**src/rtl/uart_mmio.sv**
```systemverilog
`timescale 1ns/1ps
// -----------------------------------------------------------------------------
// uart_mmio
// Memory-mapped UART glue plus cycle/instruction counters for a small CPU.
//
// Register map (full 32-bit address compare; other addresses read 0 and
// ignore stores):
//   0x80000000 STATUS (RO) bit0 = TX FIFO not full, bit1 = rx_valid
//   0x80000004 RXDATA (RO) bits 7:0 = rx_data; a load pops the UART byte
//   0x80000008 TXDATA (WO) store with we[0] enqueues wdata[7:0]
//   0x80000010 CYCLE  (RO) free-running cycle counter
//   0x80000014 INSTR  (RO) retired-instruction counter
//   0x80000018 CNTRST (WO) any store clears both counters
//
// Ports:
//   clk, reset          clock and asynchronous active-high reset
//   addr/re/we/wdata    CPU access (we is a byte mask; any bit = store)
//   rdata               registered load data, held until the next load
//   inst_retired        one instruction committed this cycle
//   rx_data/rx_valid    byte offered by the UART receiver
//   rx_ready            combinational pop, pulses on a RXDATA load
//   tx_data/tx_valid    head of the transmit FIFO
//   tx_ready            UART transmitter accepts the head byte
// -----------------------------------------------------------------------------
module uart_mmio #(
  parameter int unsigned TX_FIFO_DEPTH = 4  // power of two, >= 2
) (
  input  logic        clk,
  input  logic        reset,
  input  logic [31:0] addr,
  input  logic        re,
  input  logic [3:0]  we,
  input  logic [31:0] wdata,
  output logic [31:0] rdata,
  input  logic        inst_retired,
  input  logic [7:0]  rx_data,
  input  logic        rx_valid,
  output logic        rx_ready,
  output logic [7:0]  tx_data,
  output logic        tx_valid,
  input  logic        tx_ready
);

  localparam int PW = $clog2(TX_FIFO_DEPTH);
  localparam int CW = PW + 1;

  localparam logic [31:0] ADDR_STATUS = 32'h8000_0000;
  localparam logic [31:0] ADDR_RXDATA = 32'h8000_0004;
  localparam logic [31:0] ADDR_TXDATA = 32'h8000_0008;
  localparam logic [31:0] ADDR_CYCLE  = 32'h8000_0010;
  localparam logic [31:0] ADDR_INSTR  = 32'h8000_0014;
  localparam logic [31:0] ADDR_CNTRST = 32'h8000_0018;

  // State
  logic [31:0]   rdata_q, rdata_d;
  logic [31:0]   cycle_q, cycle_d;
  logic [31:0]   instr_q, instr_d;
  logic [PW-1:0] wr_ptr_q, wr_ptr_d;
  logic [PW-1:0] rd_ptr_q, rd_ptr_d;
  logic [CW-1:0] count_q, count_d;

  // Decode
  logic store_any;
  logic fifo_full;
  logic fifo_empty;
  logic tx_push;
  logic tx_pop;
  logic cnt_clr;
  logic [31:0] load_val;

  // Only the low byte of wdata is ever stored.
  logic unused_wdata;
  assign unused_wdata = ^wdata[31:8];

  assign store_any  = |we;
  assign fifo_full  = (count_q == CW'(TX_FIFO_DEPTH));
  assign fifo_empty = (count_q == '0);

  // Full is judged on the pre-edge count, so a store while full is dropped
  // even if the head leaves on the same edge.
  assign tx_push = we[0] && (addr == ADDR_TXDATA) && !fifo_full;
  assign tx_pop  = !fifo_empty && tx_ready;
  assign cnt_clr = store_any && (addr == ADDR_CNTRST);

  assign rx_ready = re && (addr == ADDR_RXDATA);

  // FIFO storage: one byte register per slot, written at the tail pointer.
  logic [7:0] slots [TX_FIFO_DEPTH];

  generate
    for (genvar gi = 0; gi < TX_FIFO_DEPTH; gi++) begin : g_slot
      logic [7:0] slot_q;
      always_ff @(posedge clk or posedge reset) begin
        if (reset) begin
          slot_q <= '0;
        end else if (tx_push && (wr_ptr_q == PW'(gi))) begin
          slot_q <= wdata[7:0];
        end
      end
      assign slots[gi] = slot_q;
    end
  endgenerate

  assign tx_data  = slots[rd_ptr_q];
  assign tx_valid = !fifo_empty;

  // Load mux: counters are sampled before any clear on this edge.
  always_comb begin
    load_val = '0;
    case (addr)
      ADDR_STATUS: load_val = {30'd0, rx_valid, !fifo_full};
      ADDR_RXDATA: load_val = {24'd0, rx_data};
      ADDR_CYCLE:  load_val = cycle_q;
      ADDR_INSTR:  load_val = instr_q;
      default:     load_val = '0;
    endcase
  end

  always_comb begin
    rdata_d  = re ? load_val : rdata_q;

    wr_ptr_d = tx_push ? wr_ptr_q + PW'(1) : wr_ptr_q;
    rd_ptr_d = tx_pop  ? rd_ptr_q + PW'(1) : rd_ptr_q;

    count_d = count_q;
    if (tx_push && !tx_pop) begin
      count_d = count_q + CW'(1);
    end else if (!tx_push && tx_pop) begin
      count_d = count_q - CW'(1);
    end

    if (cnt_clr) begin
      cycle_d = '0;
      instr_d = '0;
    end else begin
      cycle_d = cycle_q + 32'd1;
      instr_d = instr_q + {31'd0, inst_retired};
    end
  end

  always_ff @(posedge clk or posedge reset) begin
    if (reset) begin
      rdata_q  <= '0;
      cycle_q  <= '0;
      instr_q  <= '0;
      wr_ptr_q <= '0;
      rd_ptr_q <= '0;
      count_q  <= '0;
    end else begin
      rdata_q  <= rdata_d;
      cycle_q  <= cycle_d;
      instr_q  <= instr_d;
      wr_ptr_q <= wr_ptr_d;
      rd_ptr_q <= rd_ptr_d;
      count_q  <= count_d;
    end
  end

  assign rdata = rdata_q;

endmodule

```
**config.mk**
```make
export PLATFORM = ihp-sg13g2
export DESIGN_NAME = uart_mmio
export DESIGN_NICKNAME = d
export VERILOG_FILES = /design/src/rtl/uart_mmio.sv
export SDC_FILE = /design/constraint.sdc
export NUM_CORES = 1
export LEC_CHECK = 0
export BUFFER_PORTS_ARGS = -buffer_cell sg13g2_buf_2
export CAP_MARGIN = 40
export CORE_UTILIZATION = 39
export CTS_CLUSTER_SIZE = 4
export DETAILED_ROUTE_END_ITERATION = 6
export GPL_ROUTABILITY_DRIVEN = 0
export PLACE_DENSITY_LB_ADDON = 0.1
export RECOVER_POWER = 25
export SYNTH_ARGS = -nofsm -noshare
export SYNTH_HDL_FRONTEND = slang
export SYNTH_SLANG_ARGS = --single-unit
```
**constraint.sdc**
```tcl
create_clock -name clk -period 4.3 [get_ports clk]
set_input_delay 1.29 -clock clk [delete_from_list [all_inputs] [get_ports clk]]
set_output_delay 1.29 -clock clk [all_outputs]
set_load 0.005 [all_outputs]
```
**ihp-sg13g2_excerpts/config.mk**
```make
# Excerpt of ihp-sg13g2/config.mk
# A value set with ?= is a default, which the design's own settings replace.
export DONT_USE_CELLS += \
sg13g2_lgcp_1 \
sg13g2_sighold \
sg13g2_slgcp_1 \
sg13g2_dfrbp_2
export CORE_MARGIN ?= 17.5
export PLACE_DENSITY ?= 0.65
export MIN_ROUTING_LAYER    ?= Metal2
export MAX_ROUTING_LAYER    ?= Metal5
```
**ihp-sg13g2_excerpts/tech.lef**
```lef
# Excerpt of ihp-sg13g2/lef/sg13g2_tech.lef
LAYER Metal1
  TYPE ROUTING ;
  DIRECTION HORIZONTAL ;
  PITCH 0.42 ;
  WIDTH 0.16 ;
END Metal1
LAYER Metal2
  TYPE ROUTING ;
  DIRECTION VERTICAL ;
  PITCH 0.48 ;
  WIDTH 0.20 ;
END Metal2
LAYER Metal3
  TYPE ROUTING ;
  DIRECTION HORIZONTAL ;
  PITCH 0.42 ;
  WIDTH 0.20 ;
END Metal3
LAYER Metal4
  TYPE ROUTING ;
  DIRECTION VERTICAL ;
  PITCH 0.48 ;
  WIDTH 0.20 ;
END Metal4
LAYER Metal5
  TYPE ROUTING ;
  DIRECTION HORIZONTAL ;
  PITCH 0.42 ;
  WIDTH 0.20 ;
END Metal5
# Excerpt of ihp-sg13g2/lef/sg13g2_stdcell.lef
SITE CoreSite
  CLASS CORE ;
  SIZE 0.48 BY 3.78 ;
END CoreSite
```
**ihp-sg13g2_excerpts/setRC.tcl**
```tcl
# Excerpt of ihp-sg13g2/setRC.tcl
# Resistance in kohm and capacitance in pF, per um of wire. Final timing uses extracted values instead.
set_layer_rc -layer Metal2 -resistance 2.53519E-03 -capacitance 1.69121E-04
set_layer_rc -layer Metal3 -resistance 1.54329E-03 -capacitance 1.82832E-04
set_layer_rc -layer Metal4 -resistance 6.31424E-04 -capacitance 1.66454E-04
set_layer_rc -layer Metal5 -resistance 6.84051E-04 -capacitance 8.57431E-05
set_wire_rc -signal -resistance 2.07259E-03 -capacitance 1.73072E-04
set_wire_rc -clock -resistance 2.48603E-03 -capacitance 1.44812E-04
```
**ihp-sg13g2_excerpts/cells.lib**
```liberty
/* An excerpt, not the whole library; the values are those that the flow read. It holds, for a
   selection of cell families, the type with the most total area after synthesis of run 1. It also
   covers part of the worst setup path after synthesis of run 1. Delay tables are given for some
   arcs of that path. Everything else is left out. */
/* ihp-sg13g2/lib/sg13g2_stdcell_typ_1p20V_25C.lib */
library (sg13g2_stdcell_typ_1p20V_25C) {
  delay_model : table_lookup;
  capacitive_load_unit (1,pf);
  leakage_power_unit : "1pW";
  time_unit : "1ns";
  voltage_unit : "1V";
  input_threshold_pct_fall : 50;
  input_threshold_pct_rise : 50;
  nom_temperature : 25;
  nom_voltage : 1.2;
  output_threshold_pct_fall : 50;
  output_threshold_pct_rise : 50;
  slew_lower_threshold_pct_fall : 20;
  slew_lower_threshold_pct_rise : 20;
  slew_upper_threshold_pct_fall : 80;
  slew_upper_threshold_pct_rise : 80;
  operating_conditions (sg13g2_stdcell_typ_1p20V_25C) {
    process : 1;
    temperature : 25;
    voltage : 1.2;
  }
  lu_table_template (TIMING_DELAY_7x7ds1) {
    variable_1 : input_net_transition;
    variable_2 : total_output_net_capacitance;
  }
  cell (sg13g2_and2_1) {
    area : 9.072;
    pin (X) {
      direction : "output";
      function : "(A*B)";
      timing () {
        related_pin : "A";
        timing_sense : positive_unate;
        timing_type : combinational;
        cell_rise (TIMING_DELAY_7x7ds1) {
          index_1 ("0.0186, 0.0966, 0.174, 0.3294, 0.6408, 1.263, 2.5074");
          index_2 ("0.001, 0.0234, 0.039, 0.0648, 0.108, 0.18, 0.3");
          values ( \
            "0.0662975, 0.135082, 0.178785, 0.250414, 0.370133, 0.569514, 0.901405", \
            "0.0984872, 0.168245, 0.211872, 0.283658, 0.403311, 0.603293, 0.934841", \
            "0.119611, 0.190195, 0.234048, 0.305842, 0.425474, 0.624939, 0.957404", \
            "0.149466, 0.222967, 0.266575, 0.337999, 0.457728, 0.657588, 0.989787", \
            "0.189275, 0.270038, 0.31354, 0.384691, 0.503639, 0.703789, 1.03538", \
            "0.24278, 0.336912, 0.380839, 0.4522, 0.570777, 0.769751, 1.10164", \
            "0.314294, 0.430414, 0.478318, 0.550556, 0.670703, 0.870141, 1.2022" \
          );
        }
      }
    }
    pin (A) {
      direction : "input";
      capacitance : 0.00254256;
      rise_capacitance : 0.00254437;
      fall_capacitance : 0.00254074;
    }
    pin (B) {
      direction : "input";
      capacitance : 0.00253612;
      rise_capacitance : 0.0025895;
      fall_capacitance : 0.00248274;
    }
  }
  cell (sg13g2_buf_2) {
    area : 9.072;
    pin (X) {
      direction : "output";
      function : "A";
      timing () {
        related_pin : "A";
        timing_sense : positive_unate;
        timing_type : combinational;
        cell_rise (TIMING_DELAY_7x7ds1) {
          index_1 ("0.0186, 0.0966, 0.174, 0.3294, 0.6408, 1.263, 2.5074");
          index_2 ("0.001, 0.0468, 0.078, 0.1296, 0.216, 0.36, 0.6");
          values ( \
            "0.0560683, 0.126202, 0.169967, 0.241918, 0.362315, 0.562233, 0.895548", \
            "0.0935084, 0.164723, 0.20844, 0.280341, 0.400506, 0.601202, 0.934418", \
            "0.117733, 0.190429, 0.234213, 0.306203, 0.42641, 0.626761, 0.960431", \
            "0.152792, 0.229717, 0.272788, 0.344359, 0.46425, 0.664215, 0.997503", \
            "0.200937, 0.287749, 0.330368, 0.401223, 0.520785, 0.719891, 1.05289", \
            "0.26609, 0.368462, 0.411913, 0.48229, 0.601108, 0.800279, 1.13212", \
            "0.354724, 0.48041, 0.528316, 0.600564, 0.719995, 0.917843, 1.24889" \
          );
        }
      }
    }
    pin (A) {
      direction : "input";
      capacitance : 0.00261926;
      rise_capacitance : 0.002663;
      fall_capacitance : 0.00257552;
    }
  }
  cell (sg13g2_dfrbpq_1) {
    area : 48.9888;
    cell_leakage_power : 510.516;
    pin (Q) {
      direction : "output";
      function : "IQ";
    }
    pin (CLK) {
      direction : "input";
      capacitance : 0.00276968;
      rise_capacitance : 0.00296935;
      fall_capacitance : 0.00253673;
    }
    pin (D) {
      direction : "input";
      capacitance : 0.00141962;
      rise_capacitance : 0.00140953;
      fall_capacitance : 0.00142972;
    }
    pin (RESET_B) {
      direction : "input";
      capacitance : 0.00508666;
      rise_capacitance : 0.00509659;
      fall_capacitance : 0.00507838;
    }
    ff (IQ,IQN) {
      clear : "RESET_B'";
      clocked_on : "CLK";
      next_state : "D";
    }
  }
  cell (sg13g2_nand3_1) {
    area : 9.072;
    cell_leakage_power : 87.1848;
    pin (Y) {
      direction : "output";
      function : "!(A*B*C)";
    }
    pin (A) {
      direction : "input";
      capacitance : 0.00287977;
      rise_capacitance : 0.00291574;
      fall_capacitance : 0.0028438;
    }
    pin (B) {
      direction : "input";
      capacitance : 0.00300949;
      rise_capacitance : 0.00311491;
      fall_capacitance : 0.00290407;
    }
    pin (C) {
      direction : "input";
      capacitance : 0.00297917;
      rise_capacitance : 0.00310025;
      fall_capacitance : 0.00285809;
    }
  }
  cell (sg13g2_nor4_1) {
    area : 10.8864;
    pin (Y) {
      direction : "output";
      function : "!(A+B+C+D)";
      timing () {
        related_pin : "C";
        timing_sense : negative_unate;
        timing_type : combinational;
        cell_rise (TIMING_DELAY_7x7ds1) {
          index_1 ("0.0186, 0.0966, 0.174, 0.3294, 0.6408, 1.263, 2.5074");
          index_2 ("0.001, 0.0234, 0.039, 0.0648, 0.108, 0.18, 0.3");
          values ( \
            "0.0976314, 0.364548, 0.54786, 0.850522, 1.35733, 2.20188, 3.60953", \
            "0.121566, 0.390387, 0.574334, 0.877756, 1.38513, 2.22972, 3.63807", \
            "0.138547, 0.414868, 0.598958, 0.902999, 1.41077, 2.25563, 3.66303", \
            "0.163263, 0.464243, 0.65016, 0.954189, 1.46602, 2.3075, 3.71508", \
            "0.196513, 0.553397, 0.750414, 1.06015, 1.56927, 2.41505, 3.82401", \
            "0.248166, 0.692321, 0.918785, 1.25439, 1.78005, 2.62844, 4.03674", \
            "0.331906, 0.897811, 1.17703, 1.5711, 2.1554, 3.04668, 4.46944" \
          );
        }
      }
    }
    pin (A) {
      direction : "input";
      capacitance : 0.00298675;
      rise_capacitance : 0.0029524;
      fall_capacitance : 0.00302109;
    }
    pin (B) {
      direction : "input";
      capacitance : 0.003003;
      rise_capacitance : 0.00299387;
      fall_capacitance : 0.00301212;
    }
    pin (C) {
      direction : "input";
      capacitance : 0.00297233;
      rise_capacitance : 0.00298617;
      fall_capacitance : 0.00295848;
    }
    pin (D) {
      direction : "input";
      capacitance : 0.00283259;
      rise_capacitance : 0.00292446;
      fall_capacitance : 0.00274073;
    }
  }
  cell (sg13g2_xnor2_1) {
    area : 14.5152;
    cell_leakage_power : 194.767;
    pin (Y) {
      direction : "output";
      function : "!(A^B)";
    }
    pin (A) {
      direction : "input";
      capacitance : 0.00562179;
      rise_capacitance : 0.00565498;
      fall_capacitance : 0.0055886;
    }
    pin (B) {
      direction : "input";
      capacitance : 0.00508831;
      rise_capacitance : 0.00510961;
      fall_capacitance : 0.00506701;
    }
  }
}
```
# The excerpt's cells in the synthesized netlist of run 1
# synth_cell_usage
cell_type	count	area_um2
dfrbpq_1	135	6613.5
nand3_1	94	852.8
xnor2_1	48	696.7
nor4_1	20	217.7
buf_2	22	199.6
and2_1	9	81.6
types not in the excerpt (24)	350	3733.8
all cells	678	12395.7

# Worst setup path after synthesis of run 1, arc by arc
# Ideal clock, no wire load.
# synth_launch
path_kind	input-to-output
port_arrival_ns	1.2900
# synth_path_arcs
cell_type	pins	edges	in_slew_ns	output_load_pF	arc_delay_ns
nor4_2	A -> Y	fall -> rise	0.0000	0.0031	0.1180
nand4_1	C -> Y	rise -> fall	0.0888	0.0136	0.2043
nor4_1	C -> Y	fall -> rise	0.1840	0.0027	0.1608
buf_2	A -> X	rise -> rise	0.1246	0.0179	0.1287
buf_1	A -> X	rise -> rise	0.0513	0.0306	0.1496
and2_1	A -> X	rise -> rise	0.1327	0.0050	0.1209
# synth_path_end
t_arrival_ns	2.1722
t_required_ns	3.0100
slack_ns	0.8378

==> summary.log, run 1 <==
[setup_path] launching element type of the critical path input pin
[synth] number of instances in the synthesized netlist 678
[synth] post-synthesis register bit count 135
[sta] worst max-slew margin expressed relative to the limit 0.828
[setup_path] delay contributed by the slowest stage of the critical path 310 ps
[routing] mean number of vias per cell 6.33
[pwr] worst vdd rail ir drop 0.00556 V
[sta] max frequency 277 MHz
[setup_path] number of cell instances on the worst register-to-register path 6
[floorplan] ports placed on the boundary 124
[sta] max-slew violation count 0
[clocking] cts bufs inserted 49
[routing] count of nets left with antenna violations after detail routing 0
[floorplan] area of the core region 0.0309 mm2
[global_routing] antenna violations before repair 0
[outcome] failing checks max-fanout violations
[routing] detailed router's first-iteration violation count 233
[synth] sequential cell area fraction in the yosys report 0.534
[job] number of max-cap violations 0
[outcome] run status complete, but fails checks
[global_routing] global-route wire length before repair 38.6 mm
[setup_path] worst path arrival time 2320 ps
[sta] share of the clock period used by the worst path 0.839
[synth] top post-synthesis cells by area sg13g2_dfrbpq_1 (53%), sg13g2_nand3_1 (6.9%), sg13g2_xnor2_1 (5.6%)
[synth] simple-gate portion of the synthesized area 0.240
[sta] Worst Skew 12.3 ps
[clocking] Skew-Pair Late Insertion Delay 370 ps
[synth] average footprint of a synthesized cell 18.3 um2
[pwr] standby leakage power 1090 nW
[synth] Netlist cell types 30
[layout] fraction of final layout cells with drive strength greater than 1 0.170
[clocking] post-CTS repair timing setup buffer count 0
[sta] setup violators final 0
[synth] Synth area leader sg13g2_dfrbpq_1
[setup_path] most used cell along the critical path sg13g2_buf_2
[synth] largest family of logic cells by synthesized area simple AND/OR/NAND/NOR gates
[placed_design] post-detailed-placement cell area 0.0133 mm2
[floorplan] Tap Count 0
[synth] synth warn 1
[clocking] hold_buf cts 0
[synth] synthesized area 0.0124 mm2
[pwr] total power per unit cell area 244 mW/mm2
[floorplan] die outline area 0.0455 mm2
[min_path] Hold Path Cell Cnt 1
[layout] final net count 916
[min_path] startpoint of the most critical hold path rd_ptr_q[1]
[synth] share of Yosys cell area claimed by the top area cell type 0.534
[clocking] number of cells upsized or downsized after cts 0
[min_path] terminating pin of the worst hold path rd_ptr_q[1]
[setup_path] setup slack of the worst register-to-register path 2580 ps
[sta] unrepaired setup endpoints after global routing no
[setup_path] sort of element at the end of the critical path output port
[floorplan] Die H 213 um
[floorplan] Std-Cell Rows 46
[sta] pins over their fanout limit 1
[synth] net count of the mapped netlist 760
[layout] Area growth syn-to-layout 19.3%
[clocking] TritonCTS clock tree built
[setup_path] kind of cell adding the most delay to the critical path simple AND/OR/NAND/NOR gates
[clocking] deepest clock path buffer count 3
[setup_path] Crit Reg-Reg Endpoint cycle_q[30]
[setup_path] total buffers and inverters traversed by the critical path 2
[setup_path] Crit Path Category input pin to output port
[routing] Detailed Route WL 24.7 mm
[routing] DR WL/cell 29.4 um
[routing] first-pass iteration count of the detailed router 4
[synth] complex-gate fraction of the synthesized area 0.0250
[clocking] Clock Tree Root sg13g2_buf_8
[placed_design] count of port buffers added during placement 99
[global_routing] global routing usage summed across all routing layers 0.0732
[synth] most used flip-flop cell after synthesis sg13g2_dfrbpq_1
[placed_design] HPWL after DPL 18.5 mm
[routing] count of vias placed by the detailed router 5313
[clocking] clock sink count 135
[layout] post-route design area 0.0148 mm2
[sta] minimum clock period after layout 3610 ps
[floorplan] Initial Util 0.401
[floorplan] horizontal extent of the die 213 um
[setup_path] startpoint of the worst register-to-register path cycle_q[0]
[clocking] CTS clock-pin slew for the worst setup and hold paths 20 ps
[global_routing] vias in the first global route 5708
[setup_path] CP max-delay cell sg13g2_nor4_1
[sta] Slew @ Worst Pin 430 ps
[setup_path] Req. time, crit path 3010 ps
[layout] Diodes inserted 0
[synth] multiplexer share of the synthesized area 0.0744
[sta] count of final hold-check violations 0
[min_path] worst hold-check path type register to register
[setup_path] CP max FO 4
[clocking] H-tree level count 5
[global_routing] largest net degree at the start of global routing 17
[sta] setup tns final 0 ps
[synth] XOR/XNOR Fraction of Synth Area 0.0773
[setup_path] ordered cell list for the critical path buf_2 -> nor4_2 -> nand4_1 -> nor4_1 -> and2_1 -> buf_2
[routing] count of unresolved DRC violations after routing 0
[global_routing] total overflow reported by the global router 0
[placed cells by master, fill, tap and decap left out, types with 23 or more instances in the layout]
cell / Yosys / final
sg13g2_buf_1: 30 / 70
sg13g2_buf_2: 22 / 91
sg13g2_buf_8: 1 / 33
sg13g2_dfrbpq_1: 135 / 135
sg13g2_inv_1: 25 / 32
sg13g2_mux2_1: 34 / 34
sg13g2_nand2_1: 54 / 54
sg13g2_nand3_1: 94 / 94
sg13g2_nor2_1: 71 / 71
sg13g2_nor3_1: 23 / 23
sg13g2_xnor2_1: 48 / 48
[per-stage QoR]
| stage | hold slack [ps] | setup WS [ps] | power (mW) | std cells | utilization |
|---|---|---|---|---|---|
| after floorplan | 281 | 496 | 2.00 | 678 | - |
| final | 274 | 694 | 3.61 | 839 | 0.479 |
| after global routing | 302 | 554 | 3.72 | 839 | 0.479 |
| after detailed placement | 270 | 625 | 2.06 | 783 | 0.429 |
| after global placement | 270 | 629 | 2.05 | 783 | 0.429 |
| after CTS | 277 | 614 | 3.63 | 839 | 0.479 |
[worst max-delay path by stage]
stage              from         end  slack (ps)  depth (start not counted)
2_1_floorplan     reset  count_q[0]         500                          1
3_3_place_gp   addr[23]    rx_ready         630                          6
3_5_place_dp   addr[23]    rx_ready         620                          6
4_1_cts        addr[23]    rx_ready         610                          6
5_1_grt        addr[23]    rx_ready         550                          6
6_report       addr[23]    rx_ready         690                          6
[flip-flops by register name, summed over array words and instances, names as in the netlist]
name	flops
count_q	3
rdata	32
wr_ptr_q	2
g_slot.slot_q	32
cycle_q	32
rd_ptr_q	2
instr_q	32
[layout make-up]
type | instances | area [um2]
Sequential cell | 135 | 6610
Clock buffer | 49 | 1500
Multi-Input combinational cell | 462 | 5160
Fill cell | 1822 | 16100
Inverter | 25 | 136
Timing Repair Buffer | 161 | 1330
Clock inverter | 7 | 38.1
[metal layers]
layer	global-route usage	up-vias	wire [um]
Metal4	0	0	248
Metal5	0	-	0
Metal2	0.183	2470	13700
Metal1	-	2788	-
Metal3	0.117	55	10700
[synthesized netlist by cell type, types with 20 or more instances]
cell,n
sg13g2_nand3_1,94
sg13g2_mux2_1,34
sg13g2_nor3_1,23
sg13g2_inv_1,25
sg13g2_buf_1,30
sg13g2_dfrbpq_1,135
sg13g2_nand2_1,54
sg13g2_nand4_1,20
sg13g2_nor4_1,20
sg13g2_nor2_1,71
sg13g2_buf_2,22
sg13g2_xnor2_1,48
[power by group]
group | switching (mW) | internal [mW]
sequential | 0.0358 | 1.77
combinational | 0.103 | 0.140
clock | 0.458 | 1.11
[cells by family after synthesis]
family,after synthesis
buffers and inverters,81
AND/OR/NAND/NOR,325
multiplexers,42
XOR/XNOR,66
flip-flops,135
AO/OA/AOI/OAI,29
(Power assumes the default switching activity.)
==> run 2, diff against run 1 <==
clock period = 3.3 ns   (was 4.3 ns; I/O delays follow)
==> run 2 against run 1 <==
Against the previous run: the run still ends with max-fanout violations unresolved; worst setup slack got worse by 310 ps; core utilization up 0.17 points; critical path depth unchanged; global-route usage barely moved; via count shrank 1.1%; first-iteration DRC count down 3.4%; critical endpoint unchanged; largest cell class unchanged; highest routed layer unchanged.
==> summary.log, run 2 (same netlist as run 1, synthesis figures left out) <==
[outcome] run status complete, but fails checks [unchanged]
[outcome] failing checks max-fanout violations [unchanged]
[sta] share of the clock period used by the worst path 0.885
[sta] hold slack final 274 ps [about the same]
[pwr] Comb pwr share 0.065 [was 0.067]
[layout] commonest non-fill, non-tap cell in the layout sg13g2_dfrbpq_1 [unchanged]
[clocking] hold_buf cts 0 [unchanged]
[global_routing] total overflow reported by the global router 0 [unchanged]
[layout] core utilization of the finished layout 0.481 [was 0.479]
[floorplan] ports placed on the boundary 124 [unchanged]
[pwr] clock network power share 0.434 [was 0.433]
[clocking] CTS clock-pin slew for the worst setup and hold paths 20 ps [about the same]
[clocking] Skew-Pair Late Insertion Delay 370 ps [about the same]
[layout] final net count 921 [was 916]
[layout] Area growth syn-to-layout 19.7% [was 19.3%]
[setup_path] Crit Path Category input pin to output port [unchanged]
[clocking] H-tree level count 5 [unchanged]
[sta] Worst Skew 5.38 ps [was 12.3 ps]
[sta] setup tns final 0 ps [unchanged]
[setup_path] launching element type of the critical path input pin [unchanged]
[sta] unrepaired setup endpoints after global routing no [unchanged]
[layout] most frequent cells in the layout sg13g2_dfrbpq_1 (135), sg13g2_buf_2 (100), sg13g2_nand3_1 (94), sg13g2_nor2_1 (71), sg13g2_buf_1 (66) [was sg13g2_dfrbpq_1 (135), sg13g2_nand3_1 (94), sg13g2_buf_2 (91), sg13g2_nor2_1 (71), sg13g2_buf_1 (70)]
[global_routing] vias in the first global route 5731 [was 5708]
[floorplan] horizontal extent of the die 213 um [unchanged]
[routing] mean number of vias per cell 6.23 [was 6.33]
[layout] number of fill cells 1803 [was 1822]
[placed_design] HPWL after DPL 18.5 mm [about the same]
[global_routing] largest net degree at the start of global routing 17 [unchanged]
[setup_path] Req. time, crit path 2310 ps [was 3010 ps]
[setup_path] sort of element at the end of the critical path output port [unchanged]
[global_routing] global-route wire length before repair 38.5 mm [was 38.6 mm]
[floorplan] Initial Util 0.401 [unchanged]
[floorplan] Die H 213 um [unchanged]
[clocking] post-CTS repair timing setup buffer count 0 [unchanged]
[global_routing] global routing usage summed across all routing layers 0.0734 [was 0.0732]
[pwr] total power per unit cell area 317 mW/mm2 [was 244 mW/mm2]
[routing] count of vias placed by the detailed router 5254 [was 5313]
[sta] count of final hold-check violations 0 [unchanged]
[setup_path] startpoint of the worst register-to-register path cycle_q[0] [unchanged]
[layout] Diodes inserted 0 [unchanged]
[sta] max-slew violation count 0 [unchanged]
[setup_path] setup slack of the worst register-to-register path 1610 ps [was 2580 ps]
[global_routing] antenna violations before repair 0 [unchanged]
[floorplan] Tap Count 0 [unchanged]
[setup_path] ordered cell list for the critical path buf_2 -> nor4_1 -> nand2_1 -> nor4_1 -> and2_1 -> buf_2 [was buf_2 -> nor4_2 -> nand4_1 -> nor4_1 -> and2_1 -> buf_2]
[setup_path] kind of cell adding the most delay to the critical path simple AND/OR/NAND/NOR gates [unchanged]
[routing] first-pass iteration count of the detailed router 4 [unchanged]
[layout] post-route design area 0.0148 mm2 [about the same]
[pwr] Internal Pwr Total 3.92 mW [was 3.01 mW]
[setup_path] WP depth 6 [unchanged]
[setup_path] endpoint of the worst setup timing path rx_ready [unchanged]
[sta] max frequency 343 MHz
[setup_path] number of cell instances on the worst register-to-register path 6 [unchanged]
[setup_path] critical path launch point addr[25] [was addr[23]]
[placed_design] count of port buffers added during placement 99 [unchanged]
[clocking] number of cells upsized or downsized after cts 0 [unchanged]
[routing] Detailed Route WL 24.5 mm [was 24.7 mm]
[job] number of max-cap violations 0 [unchanged]
[placed_design] DP Cell Count 788 [was 783]
[layout] fraction of final layout cells with drive strength greater than 1 0.180 [was 0.170]
[floorplan] die outline area 0.0455 mm2 [unchanged]
[sta] worst max-slew margin expressed relative to the limit 0.836 [was 0.828]
[setup_path] Crit Reg-Reg Endpoint cycle_q[30] [unchanged]
[min_path] worst hold-check path type register to register [unchanged]
[sta] minimum clock period after layout 2920 ps
[layout] final non-filler cell total 844 [was 839]
[routing] detailed router's first-iteration violation count 225 [was 233]
[routing] count of unresolved DRC violations after routing 0 [unchanged]
[pwr] standby leakage power 1090 nW [about the same]
[floorplan] Std-Cell Rows 46 [unchanged]
[routing] count of nets left with antenna violations after detail routing 0 [unchanged]
[pwr] sequential share of power 0.501 [was 0.499]
[clocking] TritonCTS clock tree built [unchanged]
[sta] setup violators final 0 [unchanged]
[pwr] sw frac 0.165 [about the same]
[sta] pins over their fanout limit 1 [unchanged]
[setup_path] CP max FO 4 [unchanged]
[pwr] switching component of the power 777 uW [was 597 uW]
[clocking] deepest clock path buffer count 3 [unchanged]
[pwr] worst vdd rail ir drop 0.00681 V [was 0.00556 V]
[clocking] cts bufs inserted 49 [unchanged]
[setup_path] total buffers and inverters traversed by the critical path 2 [unchanged]
[floorplan] area of the core region 0.0309 mm2 [unchanged]
[sta] Slew @ Worst Pin 411 ps [was 430 ps]
[clocking] Clock Tree Root sg13g2_buf_8 [unchanged]
[routing] DR WL/cell 29.0 um [was 29.4 um]
[setup_path] CP max-delay cell sg13g2_nor4_1 [unchanged]
[placed_design] post-detailed-placement cell area 0.0133 mm2 [about the same]
[setup_path] delay contributed by the slowest stage of the critical path 300 ps [was 310 ps]
[setup_path] worst path arrival time 1930 ps [was 2320 ps]
[clocking] clock sink count 135 [unchanged]
run 2: power by group through the flow:
stage               clock network [mW]  logic, mW  registers (mW)
global placement                     0      0.303            2.37
detailed placement                   0      0.310            2.37
global route                      2.14      0.332            2.36
finish                            2.04      0.306            2.36
CTS                               2.06      0.312            2.36
floorplan                            0      0.257            2.34
run 2: final cells by class:
| cell class | count | area [um2] | share of cell area |
|---|---|---|---|
| clock buffers | 49 | 1500 | 0.101 |
| clock inverters | 7 | 38.1 | 0.00257 |
| inverters | 25 | 136 | 0.00917 |
| multi-input cells | 462 | 5160 | 0.348 |
| flip-flops and latches | 135 | 6610 | 0.446 |
| repair buffers | 166 | 1390 | 0.0934 |
run 2: worst min-delay path by stage:
stage	cells past startpoint	slack, ps	end	from
after floorplan	1	280	wr_ptr_q[1]	wr_ptr_q[1]
after global placement	1	270	rd_ptr_q[1]	rd_ptr_q[1]
after detailed placement	1	270	rd_ptr_q[1]	rd_ptr_q[1]
after CTS	1	280	rd_ptr_q[1]	rd_ptr_q[1]
after global routing	1	300	rd_ptr_q[1]	rd_ptr_q[1]
final	1	270	rd_ptr_q[1]	rd_ptr_q[1]
run 2: through the flow:
| stage | power (mW) | setup WS, ps |
|---|---|---|
| after global placement | 2.67 | 315 |
| after detailed placement | 2.68 | 292 |
| after floorplan | 2.60 | 438 |
| final | 4.70 | 380 |
| after global routing | 4.84 | 201 |
| after CTS | 4.73 | 288 |
run 2: layer usage:
metal | vias up | routed length (um) | track usage
Metal5 | - | 0 | 0
Metal1 | 2798 | - | -
Metal4 | 0 | 178 | 0
Metal2 | 2409 | 13200 | 0.176
Metal3 | 47 | 11200 | 0.122
run 2: worst reg2reg max path, stage delays in order, from the launching register on:
cell and delay (ps):
sg13g2_dfrbpq_1 250, sg13g2_and4_1 300, sg13g2_nand4_1 340, sg13g2_buf_1 220, sg13g2_nor3_1 220, sg13g2_nor2_1 70, sg13g2_nor4_1 150
==> run 3, diff against run 2 <==
CORE_UTILIZATION = 51   (was 39)
==> run 3 against run 2 <==
Against the previous run: the run still ends with max-fanout violations unresolved; non-clock buffer count fell by 3; register-to-register slack lost 130 ps; sequential share of layout area is 0.066 points higher; maximum frequency hardly changed; via count is 0.82% higher; clock power is essentially flat; clock skew is 4.7 ps higher; critical path depth shrank 1; critical endpoint unchanged.
==> summary.log, run 3 (same netlist as run 1, synthesis figures left out) <==
[outcome] run status complete, but fails checks [unchanged]
[outcome] failing checks max-fanout violations [unchanged]
[clocking] TritonCTS clock tree built [unchanged]
[routing] count of vias placed by the detailed router 5297 [was 5254]
[clocking] Skew-Pair Late Insertion Delay 370 ps [about the same]
[setup_path] Crit Path Category input pin to output port [unchanged]
[floorplan] area of the core region 0.0235 mm2 [was 0.0309 mm2]
[global_routing] antenna violations before repair 0 [unchanged]
[layout] final net count 918 [was 921]
[placed_design] HPWL after DPL 17.2 mm [was 18.5 mm]
[clocking] clock sink count 135 [unchanged]
[floorplan] die outline area 0.0364 mm2 [was 0.0455 mm2]
[global_routing] vias in the first global route 5656 [was 5731]
[routing] detailed router's first-iteration violation count 252 [was 225]
[clocking] deepest clock path buffer count 3 [unchanged]
[global_routing] Metal2 routing resource usage after global routing 0.217 [was 0.176]
[setup_path] ordered cell list for the critical path buf_2 -> nor4_2 -> and3_1 -> and2_1 -> buf_2 [was buf_2 -> nor4_1 -> nand2_1 -> nor4_1 -> and2_1 -> buf_2]
[layout] Area growth syn-to-layout 19.5% [was 19.7%]
[setup_path] delay contributed by the slowest stage of the critical path 320 ps [was 300 ps]
[clocking] Clock Tree Root sg13g2_buf_8 [unchanged]
[floorplan] Tap Count 0 [unchanged]
[pwr] switching component of the power 766 uW [was 777 uW]
[sta] Worst Skew 10.1 ps [was 5.38 ps]
[setup_path] most used cell along the critical path sg13g2_buf_2
[setup_path] CP max-delay cell sg13g2_nor4_2 [was sg13g2_nor4_1]
[setup_path] kind of cell adding the most delay to the critical path simple AND/OR/NAND/NOR gates [unchanged]
[sta] setup violators final 0 [unchanged]
[setup_path] launching element type of the critical path input pin [unchanged]
[sta] max frequency 343 MHz [about the same]
[pwr] total power 4.69 mW [was 4.70 mW]
[global_routing] global routing usage summed across all routing layers 0.0856 [was 0.0734]
[placed_design] count of port buffers added during placement 99 [unchanged]
[sta] minimum clock period after layout 2920 ps [about the same]
[sta] Slew @ Worst Pin 481 ps [was 411 ps]
[setup_path] CP max FO 7 [was 4]
[global_routing] largest net degree at the start of global routing 17 [unchanged]
[setup_path] sort of element at the end of the critical path output port [unchanged]
[placed_design] Setup WS pre-CTS 379 ps [was 292 ps]
[sta] share of the clock period used by the worst path 0.884 [was 0.885]
[sta] pins over their fanout limit 1 [unchanged]
[pwr] total power per unit cell area 317 mW/mm2 [about the same]
[layout] final non-filler cell total 841 [was 844]
[floorplan] Die H 191 um [was 213 um]
[floorplan] horizontal extent of the die 191 um [was 213 um]
[setup_path] total buffers and inverters traversed by the critical path 2 [unchanged]
[clocking] hold_buf cts 0 [unchanged]
[pwr] clock network power share 0.433 [was 0.434]
[routing] count of nets left with antenna violations after detail routing 0 [unchanged]
[setup_path] Req. time, crit path 2310 ps [about the same]
[placed_design] DP Cell Count 785 [was 788]
[pwr] worst vdd rail ir drop 0.00431 V [was 0.00681 V]
[global_routing] Top Usage Layer GRT Metal2 [unchanged]
[min_path] worst hold-check path type register to register [unchanged]
[job] number of max-cap violations 0 [unchanged]
[floorplan] Initial Util 0.527 [was 0.401]
[global_routing] Metal3 Resource Use GR 0.134 [was 0.122]
[floorplan] Std-Cell Rows 40 [was 46]
[layout] number of fill cells 1164 [was 1803]
[clocking] post-CTS repair timing setup buffer count 0 [unchanged]
[setup_path] worst path arrival time 1930 ps [about the same]
[sta] setup tns final 0 ps [unchanged]
[sta] smallest setup slack after layout 383 ps [was 380 ps]
[global_routing] total overflow reported by the global router 0 [unchanged]
[pwr] standby leakage power 642 nW [was 1090 nW]
[pwr] sw frac 0.163 [was 0.165]
[sta] unrepaired setup endpoints after global routing no [unchanged]
[routing] DR WL/cell 27.4 um [was 29.0 um]
[clocking] number of cells upsized or downsized after cts 0 [unchanged]
[routing] mean number of vias per cell 6.30 [was 6.23]
[layout] most frequent cells in the layout sg13g2_dfrbpq_1 (135), sg13g2_buf_2 (100), sg13g2_nand3_1 (94), sg13g2_nor2_1 (71), sg13g2_buf_1 (63) [was sg13g2_dfrbpq_1 (135), sg13g2_buf_2 (100), sg13g2_nand3_1 (94), sg13g2_nor2_1 (71), sg13g2_buf_1 (66)]
[sta] worst max-slew margin expressed relative to the limit 0.808 [was 0.836]
[clocking] cts bufs inserted 49 [unchanged]
[pwr] Comb pwr share 0.066 [was 0.065]
[layout] commonest non-fill, non-tap cell in the layout sg13g2_dfrbpq_1 [unchanged]
[layout] Diodes inserted 0 [unchanged]
[pwr] Internal Pwr Total 3.92 mW [about the same]
[routing] count of unresolved DRC violations after routing 0 [unchanged]
[pwr] sequential share of power 0.501 [about the same]
[sta] count of final hold-check violations 0 [unchanged]
[global_routing] Metal4 Use GR 0 [unchanged]
[clocking] H-tree level count 5 [unchanged]
[sta] max-slew violation count 0 [unchanged]
[floorplan] ports placed on the boundary 124 [unchanged]
[routing] Detailed Route WL 23.0 mm [was 24.5 mm]
[layout] fraction of final layout cells with drive strength greater than 1 0.181 [was 0.180]
[global_routing] global-route wire length before repair 36.5 mm [was 38.5 mm]
[clocking] CTS clock-pin slew for the worst setup and hold paths 30 ps [was 20 ps]
[routing] first-pass iteration count of the detailed router 4 [unchanged]
## run 3: cell count changes in the layout (fill, tap and decap cells not counted)
cell / previous run / this run
sg13g2_buf_1: 66 / 63
## run 3: final cells by class
type                            count  area (um2)  area share
Multi-Input combinational cell    462        5160       0.348
Timing Repair Buffer              163        1360      0.0921
Inverter                           25         136     0.00918
Sequential cell                   135        6610       0.446
Clock buffer                       49        1500       0.102
Clock inverter                      7        38.1     0.00257
## run 3: worst paths after layout
path	cells past startpoint	startpoint	slack, ps	to
max in group asynchronous	5	reset	1510	rdata[3]
min in group asynchronous	2	reset	980	cycle_q[25]
setup reg to reg	6	cycle_q[0]	1480	cycle_q[30]
hold / removal	1	rd_ptr_q[1]	290	rd_ptr_q[1]
hold reg to reg	1	rd_ptr_q[1]	290	rd_ptr_q[1]
setup / recovery	5	addr[21]	380	rx_ready
## run 3: stage by stage
step	hold slack (ps)	util	cell area, um2
after floorplan	281	-	12400
after global placement	269	0.565	13300
after detailed placement	275	0.565	13300
after CTS	294	0.630	14800
after global routing	317	0.630	14800
final	285	0.630	14800
## run 3: power by group through the flow
stage | registers [mW] | clock network (mW) | logic [mW]
2_1_floorplan | 2.34 | 0 | 0.257
3_5_place_dp | 2.37 | 0 | 0.308
6_report | 2.35 | 2.03 | 0.310
3_3_place_gp | 2.37 | 0 | 0.301
4_1_cts | 2.35 | 2.05 | 0.311
5_1_grt | 2.36 | 2.14 | 0.333
## run 3: worst register-to-register path, stage delays in order (launching register included)
cell,delay (ps)
sg13g2_dfrbpq_1,240
sg13g2_and4_1,310
sg13g2_nand4_1,450
sg13g2_buf_1,210
sg13g2_nor3_1,230
sg13g2_nor2_1,80
sg13g2_nor4_1,150
## run 3: metal layers
metal   routed length [um]  part of all wire
Metal5                   1          0.000043
Metal4                 352             0.015
Metal3                9840              0.43
Metal2               12800              0.56
